**src/rtl/chip8_pkg.sv**
```systemverilog
// Shared CHIP-8 definitions: operation codes used by fetch/decode and execute,
// reset/stack constants and the front-end FSM state type.
package chip8_pkg;

  localparam logic [11:0] RESET_PC_DEFAULT = 12'h200;
  localparam logic [11:0] STACK_OFFSET     = 12'hEA0;

  // Operation codes presented on the decode output (0 = NOP / unknown).
  localparam logic [5:0] OP_NOP        = 6'd0;
  localparam logic [5:0] DISP_CLR      = 6'd1;   // 00E0
  localparam logic [5:0] RET           = 6'd2;   // 00EE
  localparam logic [5:0] JMP           = 6'd3;   // 1nnn
  localparam logic [5:0] CALL          = 6'd4;   // 2nnn
  localparam logic [5:0] SKIP_EQ_VX_KK = 6'd5;   // 3xkk
  localparam logic [5:0] SKIP_NE_VX_KK = 6'd6;   // 4xkk
  localparam logic [5:0] SKIP_EQ_VX_VY = 6'd7;   // 5xy0
  localparam logic [5:0] LD_VX_KK      = 6'd8;   // 6xkk
  localparam logic [5:0] ADD_VX_KK     = 6'd9;   // 7xkk
  localparam logic [5:0] LD_VX_VY      = 6'd10;  // 8xy0
  localparam logic [5:0] OR_VX_VY      = 6'd11;  // 8xy1
  localparam logic [5:0] AND_VX_VY     = 6'd12;  // 8xy2
  localparam logic [5:0] XOR_VX_VY     = 6'd13;  // 8xy3
  localparam logic [5:0] ADD_VX_VY     = 6'd14;  // 8xy4
  localparam logic [5:0] SUB_VX_VY     = 6'd15;  // 8xy5
  localparam logic [5:0] SHR_VX        = 6'd16;  // 8xy6
  localparam logic [5:0] SUBN_VX_VY    = 6'd17;  // 8xy7
  localparam logic [5:0] SHL_VX        = 6'd18;  // 8xyE
  localparam logic [5:0] SKIP_NE_VX_VY = 6'd19;  // 9xy0
  localparam logic [5:0] LD_I          = 6'd20;  // Annn
  localparam logic [5:0] JMP_V0        = 6'd21;  // Bnnn
  localparam logic [5:0] RND_VX        = 6'd22;  // Cxkk
  localparam logic [5:0] DRAW          = 6'd23;  // Dxyn
  localparam logic [5:0] SKIP_KEY      = 6'd24;  // Ex9E
  localparam logic [5:0] SKIP_NKEY     = 6'd25;  // ExA1
  localparam logic [5:0] LD_VX_DT      = 6'd26;  // Fx07
  localparam logic [5:0] WAIT_KEY      = 6'd27;  // Fx0A
  localparam logic [5:0] LD_DT_VX      = 6'd28;  // Fx15
  localparam logic [5:0] LD_ST_VX      = 6'd29;  // Fx18
  localparam logic [5:0] ADD_I_VX      = 6'd30;  // Fx1E
  localparam logic [5:0] LD_FONT       = 6'd32;  // Fx29
  localparam logic [5:0] BCD_VX        = 6'd33;  // Fx33
  localparam logic [5:0] STORE_REG_VX  = 6'd34;  // Fx55
  localparam logic [5:0] READ_REG_VX   = 6'd35;  // Fx65

  typedef enum logic [2:0] {
    FETCH_HI = 3'd0,
    FETCH_LO = 3'd1,
    DECODE   = 3'd2,
    ISSUE    = 3'd3,
    HALT     = 3'd4
  } fd_state_t;

endpackage

```
**src/rtl/chip8_fetch_decode_if.sv**
```systemverilog
// Bus bundle between the fetch/decode front end, program memory and execute.
// master = fetch/decode side, slave = memory + execute side.
interface chip8_fetch_decode_if #(
  parameter int ADDR_W = 12
);
  logic              mem_rd_en;
  logic [ADDR_W-1:0] mem_rd_addr;
  logic [7:0]        mem_rd_data;
  logic              redirect_en;
  logic [ADDR_W-1:0] redirect_pc;
  logic              issue_valid;
  logic              issue_ready;
  logic [5:0]        decode;
  logic [3:0]        x;
  logic [3:0]        y;
  logic [7:0]        val;
  logic [11:0]       addr;
  logic [ADDR_W-1:0] pc_out;
  logic              illegal;

  modport master (
    output mem_rd_en, mem_rd_addr, issue_valid, decode, x, y, val, addr,
           pc_out, illegal,
    input  mem_rd_data, redirect_en, redirect_pc, issue_ready
  );

  modport slave (
    input  mem_rd_en, mem_rd_addr, issue_valid, decode, x, y, val, addr,
           pc_out, illegal,
    output mem_rd_data, redirect_en, redirect_pc, issue_ready
  );
endinterface

```
**src/rtl/chip8_opcode_decoder.sv**
```systemverilog
// Combinational CHIP-8 opcode classifier: 16-bit opcode -> operation code.
// Anything not in the table (including 0nnn SYS) maps to OP_NOP + unknown.
module chip8_opcode_decoder
  import chip8_pkg::*;
(
  input  logic [15:0] opcode,
  output logic [5:0]  decode,
  output logic        unknown
);

  // Table lookup on the top nibble, refined by the low nibble/byte.
  always_comb begin
    decode = OP_NOP;
    case (opcode[15:12])
      4'h0: begin
        if (opcode == 16'h00E0)      decode = DISP_CLR;
        else if (opcode == 16'h00EE) decode = RET;
      end
      4'h1: decode = JMP;
      4'h2: decode = CALL;
      4'h3: decode = SKIP_EQ_VX_KK;
      4'h4: decode = SKIP_NE_VX_KK;
      4'h5: if (opcode[3:0] == 4'h0) decode = SKIP_EQ_VX_VY;
      4'h6: decode = LD_VX_KK;
      4'h7: decode = ADD_VX_KK;
      4'h8: begin
        case (opcode[3:0])
          4'h0, 4'h1, 4'h2, 4'h3, 4'h4, 4'h5, 4'h6, 4'h7:
            decode = LD_VX_VY + {3'b000, opcode[2:0]};
          4'hE:    decode = SHL_VX;
          default: decode = OP_NOP;
        endcase
      end
      4'h9: if (opcode[3:0] == 4'h0) decode = SKIP_NE_VX_VY;
      4'hA: decode = LD_I;
      4'hB: decode = JMP_V0;
      4'hC: decode = RND_VX;
      4'hD: decode = DRAW;
      4'hE: begin
        case (opcode[7:0])
          8'h9E:   decode = SKIP_KEY;
          8'hA1:   decode = SKIP_NKEY;
          default: decode = OP_NOP;
        endcase
      end
      4'hF: begin
        case (opcode[7:0])
          8'h07:   decode = LD_VX_DT;
          8'h0A:   decode = WAIT_KEY;
          8'h15:   decode = LD_DT_VX;
          8'h18:   decode = LD_ST_VX;
          8'h1E:   decode = ADD_I_VX;
          8'h29:   decode = LD_FONT;
          8'h33:   decode = BCD_VX;
          8'h55:   decode = STORE_REG_VX;
          8'h65:   decode = READ_REG_VX;
          default: decode = OP_NOP;
        endcase
      end
      default: decode = OP_NOP;
    endcase
  end

  assign unknown = (decode == OP_NOP);

endmodule

```
**src/rtl/chip8_fetch_decode.sv**
```systemverilog
// CHIP-8 front end: program counter, 2-byte big-endian opcode fetch from
// byte-wide memory (1-cycle read latency), decode and valid/ready issue.
// Optional feature macro: CHIP8_ILLEGAL_TRAP_EN -- when defined, unknown
// opcodes raise illegal and park the FSM in HALT until a redirect or reset.
module chip8_fetch_decode
  import chip8_pkg::*;
#(
  parameter int                ADDR_W   = 12,
  parameter logic [ADDR_W-1:0] RESET_PC = ADDR_W'(RESET_PC_DEFAULT)
) (
  input  logic                 clk,
  input  logic                 rst,
  chip8_fetch_decode_if.master bus
);

  fd_state_t         state_reg, state_next;
  logic [ADDR_W-1:0] pc_reg;
  logic [7:0]        hi_reg;
  logic [5:0]        decode_reg;
  logic [3:0]        x_reg, y_reg;
  logic [7:0]        val_reg;
  logic [11:0]       addr_reg;
  logic [ADDR_W-1:0] pc_out_reg;

  logic              rd_en_next;
  logic [ADDR_W-1:0] rd_addr_next;
  logic [15:0]       opcode;
  logic [5:0]        dec_op;
  logic              dec_unknown;

  // The low byte arrives on mem_rd_data during DECODE; the high byte was
  // captured one cycle earlier.
  assign opcode = {hi_reg, bus.mem_rd_data};

  chip8_opcode_decoder u_decoder (
    .opcode  (opcode),
    .decode  (dec_op),
    .unknown (dec_unknown)
  );

  // Next-state and memory strobe; redirect overrides every state.
  always_comb begin
    state_next   = state_reg;
    rd_en_next   = 1'b0;
    rd_addr_next = pc_reg;
    case (state_reg)
      FETCH_HI: begin
        rd_en_next = 1'b1;
        state_next = FETCH_LO;
      end
      FETCH_LO: begin
        rd_en_next   = 1'b1;
        rd_addr_next = pc_reg + ADDR_W'(1);
        state_next   = DECODE;
      end
      DECODE: begin
`ifdef CHIP8_ILLEGAL_TRAP_EN
        state_next = dec_unknown ? HALT : ISSUE;
`else
        state_next = ISSUE;
`endif
      end
      ISSUE: begin
        if (bus.issue_ready) state_next = FETCH_HI;
      end
      HALT:    state_next = HALT;
      default: state_next = FETCH_HI;
    endcase
    if (bus.redirect_en) state_next = FETCH_HI;
  end

  // State, PC and decoded-field registers.
  always_ff @(posedge clk) begin
    if (rst) begin
      state_reg  <= FETCH_HI;
      pc_reg     <= RESET_PC;
      hi_reg     <= 8'h00;
      decode_reg <= OP_NOP;
      x_reg      <= 4'h0;
      y_reg      <= 4'h0;
      val_reg    <= 8'h00;
      addr_reg   <= 12'h000;
      pc_out_reg <= '0;
    end else begin
      state_reg <= state_next;
      if (state_reg == FETCH_LO) hi_reg <= bus.mem_rd_data;
      if (state_reg == DECODE && !bus.redirect_en) begin
        decode_reg <= dec_op;
        // Bnnn jumps relative to V0, so execute reads register 0.
        x_reg      <= (dec_op == JMP_V0) ? 4'h0 : opcode[11:8];
        y_reg      <= opcode[7:4];
        val_reg    <= opcode[7:0];
        addr_reg   <= opcode[11:0];
        pc_out_reg <= pc_reg + ADDR_W'(2);
      end
      if (bus.redirect_en)
        pc_reg <= bus.redirect_pc;
      else if (state_reg == ISSUE && bus.issue_ready)
        pc_reg <= pc_reg + ADDR_W'(2);
    end
  end

`ifdef CHIP8_ILLEGAL_TRAP_EN
  logic illegal_reg;

  // Sticky trap flag; only a redirect (or reset) clears it.
  always_ff @(posedge clk) begin
    if (rst)
      illegal_reg <= 1'b0;
    else if (bus.redirect_en)
      illegal_reg <= 1'b0;
    else if (state_reg == DECODE && dec_unknown)
      illegal_reg <= 1'b1;
  end

  assign bus.illegal = illegal_reg;
`else
  assign bus.illegal = 1'b0;
`endif

  // Strobes are masked while reset is held so the bus is quiet in reset.
  assign bus.mem_rd_en   = rd_en_next & ~rst;
  assign bus.mem_rd_addr = rd_addr_next;
  assign bus.issue_valid = (state_reg == ISSUE) & ~rst;
  assign bus.decode      = decode_reg;
  assign bus.x           = x_reg;
  assign bus.y           = y_reg;
  assign bus.val         = val_reg;
  assign bus.addr        = addr_reg;
  assign bus.pc_out      = pc_out_reg;

endmodule

```
**src/flat_wrapper.sv**
```systemverilog
// flat-port wrapper written by rule: the top's interface ports become plain ports
module chip8_fetch_decode_flat import chip8_pkg::*;
#(
  parameter int                ADDR_W   = 12,
  parameter logic [ADDR_W-1:0] RESET_PC = ADDR_W'(RESET_PC_DEFAULT)
)
  (clk, rst, bus_mem_rd_en, bus_mem_rd_addr, bus_issue_valid, bus_decode, bus_x, bus_y, bus_val, bus_addr, bus_pc_out, bus_illegal, bus_mem_rd_data, bus_redirect_en, bus_redirect_pc, bus_issue_ready);
  chip8_fetch_decode_if #(.ADDR_W(ADDR_W)) bus_i ();
  input  logic clk;
  input  logic rst;
  output wire logic [$bits(bus_i.mem_rd_en)-1:0] bus_mem_rd_en;
  output wire logic [$bits(bus_i.mem_rd_addr)-1:0] bus_mem_rd_addr;
  output wire logic [$bits(bus_i.issue_valid)-1:0] bus_issue_valid;
  output wire logic [$bits(bus_i.decode)-1:0] bus_decode;
  output wire logic [$bits(bus_i.x)-1:0] bus_x;
  output wire logic [$bits(bus_i.y)-1:0] bus_y;
  output wire logic [$bits(bus_i.val)-1:0] bus_val;
  output wire logic [$bits(bus_i.addr)-1:0] bus_addr;
  output wire logic [$bits(bus_i.pc_out)-1:0] bus_pc_out;
  output wire logic [$bits(bus_i.illegal)-1:0] bus_illegal;
  input wire logic [$bits(bus_i.mem_rd_data)-1:0] bus_mem_rd_data;
  input wire logic [$bits(bus_i.redirect_en)-1:0] bus_redirect_en;
  input wire logic [$bits(bus_i.redirect_pc)-1:0] bus_redirect_pc;
  input wire logic [$bits(bus_i.issue_ready)-1:0] bus_issue_ready;
  assign bus_mem_rd_en = bus_i.mem_rd_en;
  assign bus_mem_rd_addr = bus_i.mem_rd_addr;
  assign bus_issue_valid = bus_i.issue_valid;
  assign bus_decode = bus_i.decode;
  assign bus_x = bus_i.x;
  assign bus_y = bus_i.y;
  assign bus_val = bus_i.val;
  assign bus_addr = bus_i.addr;
  assign bus_pc_out = bus_i.pc_out;
  assign bus_illegal = bus_i.illegal;
  assign bus_i.mem_rd_data = bus_mem_rd_data;
  assign bus_i.redirect_en = bus_redirect_en;
  assign bus_i.redirect_pc = bus_redirect_pc;
  assign bus_i.issue_ready = bus_issue_ready;
  chip8_fetch_decode #(.ADDR_W(ADDR_W), .RESET_PC(RESET_PC)) u_core (.clk(clk), .rst(rst), .bus(bus_i));
endmodule
```
**config.mk**
```make
export PLATFORM = ihp-sg13g2
export DESIGN_NAME = chip8_fetch_decode_flat
export DESIGN_NICKNAME = d
export VERILOG_FILES = /design/src/rtl/chip8_pkg.sv /design/src/rtl/chip8_fetch_decode_if.sv /design/src/rtl/chip8_opcode_decoder.sv /design/src/rtl/chip8_fetch_decode.sv /design/src/flat_wrapper.sv
export SDC_FILE = /design/constraint.sdc
export NUM_CORES = 1
export LEC_CHECK = 0
export ABC_AREA = 1
export BUFFER_PORTS_ARGS = -buffer_cell sg13g2_buf_1
export CAP_MARGIN = 0
export CORE_MARGIN = 17
export CORE_UTILIZATION = 45
export CTS_BUF_LIST = sg13g2_buf_8 sg13g2_buf_16
export CTS_CLUSTER_SIZE = 7
export DETAILED_ROUTE_END_ITERATION = 7
export PLACE_DENSITY = 0.64
export SYNTH_ARGS = -nofsm -noshare
export SYNTH_HDL_FRONTEND = slang
export SYNTH_HIERARCHICAL = 1
export SYNTH_SLANG_ARGS = --single-unit
export TNS_END_PERCENT = 100
```
**constraint.sdc**
```tcl
create_clock -name clk -period 2.9 [get_ports clk]
set_input_delay 0.58 -clock clk [delete_from_list [all_inputs] [get_ports clk]]
set_output_delay 0.58 -clock clk [all_outputs]
set_load 0.02 [all_outputs]
```
==> impl_metrics.ini <==
[clock_tree]
htree_levels = 4
cts_resized = 0
ctsHoldBuffers = 0
post-cts-setup-buffer-count = 0
cts_tree = built
cts_buffer_depth = 2
root_buffer = buf_8
cts_made_buffers = 17
clock_latency_ns = 0.29
clk_pin_slew_worst_paths_ns = 0.03
cts.sinks = 57

[hold_path]
hp-class = reg2reg
whs_path_depth = 2

[power_and_ir_drop]
net-switching-power_uw = 426
vdd_drop_max_v = 0.00413
clock_power_share = 0.472
pwr_density_cell_nw_per_um2 = 298
internal-power_mw = 1.97
pwr-share-seq = 0.462
switching_share = 0.177
finalPower_mw = 2.40
p_leak_nw = 373
comb_power_share = 0.065

[sta]
rsz0062_at_grt = false
skew_ns = 0.00630
finalMaxSlewViolations = 0
max_freq_mhz = 491
period_share = 0.702
fanout_violations = 1
hold_viol = 0
max-slew-margin-rel = 0.864
tightest_slew_ns = 0.342
tns_ns = 0
finalCriticalPeriod_ns = 2.04
setup_viol = 0

[global_routing]
antenna_found_initial = 0
grt_overflow_total = 0
track_usage = 0.0790
grt_start_max_net_pins = 17
grt_pass1_wl_um = 21300
grt_pass1_vias = 3498

[floorplanning]
num_io_pins = 85
n_tap_cell = 0
die_w_um = 153
floorplan.rows = 30
fp.dieArea_um2 = 23300
initial_core_util = 0.472
die_h_um = 153
core_region_area_um2 = 13400

[placed_design]
hpwl_um = 10500
dpl_cell_area_um2 = 7260
portBuffers = 83
gp_congestion = 0.529
dpl.cell_count = 613

[routing]
routed_wl_um = 12900
firstDrtPassIters = 4
drc = 0
drt_iter0_markers = 162
ant_nets = 0
vias = 3288
wl_per_cell_um = 20.3
vias_per_cell = 5.16

[cells_and_area]
drive_gt1_frac = 0.0926
syn_to_final_growth_pct = 27.3
final_common_cell = buf_1
final_cell_mix = buf_1 (106), nand2_1 (78), a21oi_1 (71)
postLayoutCellArea_um2 = 8050
n_antenna_cell = 0
finalNetCount = 656
finalCoreUtilization = 0.601
final_cells = 637

[flow_run]
drv_cap = 0

[outcome]
failed_checks = max-fanout violations
status = finished, violations left

[setup_path]
worst-r2r-setup-slack_ns = 1.25
crit_type = reg2out
start_kind = flip-flop
critPathRequiredTime_ns = 2.32
critical_path.max_fanout = 6
worst_setup_path_end_kind = output pin
arrival_ns = 1.46
worstRegToRegCells = 12

[yosys]
netlist_instances = 480
ys.warnings.count = 5
syn_area_per_cell_um2 = 13.2
syn_area_um2 = 6320
==> critical path, cell delays in order (launching register included) <==
cell	delay (ns)
dfrbpq_1	0.25
nand3_1	0.23
nor2_2	0.19
nand2_1	0.13
nand2_1	0.07
nand2_1	0.09
a21oi_1	0.08
buf_1	0.13
==> layer usage <==
metal	vias to the layer above	GRT usage	wire length [µm]
Metal5	-	0	0
Metal4	0	0	135
Metal3	37	0.136	6280
Metal2	1423	0.185	6510
Metal1	1828	-	-
==> layout make-up <==
class / count / area [µm²]
Timing Repair Buffer: 106 / 769
Sequential cell: 57 / 2790
Multi-Input combinational cell: 331 / 2920
Clock inverter: 7 / 38.1
Clock buffer: 17 / 749
Tie cell: 58 / 421
Inverter: 61 / 354
Fill cell: 765 / 5350
==> per-stage QoR <==
step / worst slack (ns) / hold WS, ns
after floorplan: 1.29 / 0.267
final: 0.863 / 0.285
after global routing: 0.686 / 0.304
after global placement: 0.916 / 0.275
after detailed placement: 0.839 / 0.284
after CTS: 0.848 / 0.292
==> power groups by stage <==
stage	clock network (mW)	registers, mW	logic (mW)
after floorplan	0	1.12	0.105
after global placement	0	1.12	0.154
after detailed placement	0	1.12	0.156
after CTS	1.15	1.11	0.156
after global routing	1.19	1.11	0.178
final	1.13	1.11	0.157
==> final timing paths <==
| check | start | to |
|---|---|---|
| hold / removal | u_core/bus.pc_out[1]$_SDFFE_PP0P_ | u_core/bus.pc_out[1]$_SDFFE_PP0P_ |
| setup reg to reg | u_core/hi_reg[5]$_SDFFE_PP0P_ | u_core/bus.x[0]$_SDFFE_PP0P_ |
| setup / recovery | u_core/pc_reg[1]$_SDFFE_PP0P_ | bus_mem_rd_addr[11] |
| hold reg to reg | u_core/bus.pc_out[1]$_SDFFE_PP0P_ | u_core/bus.pc_out[1]$_SDFFE_PP0P_ |
Note: power is estimated with default switching activity, not from simulation.
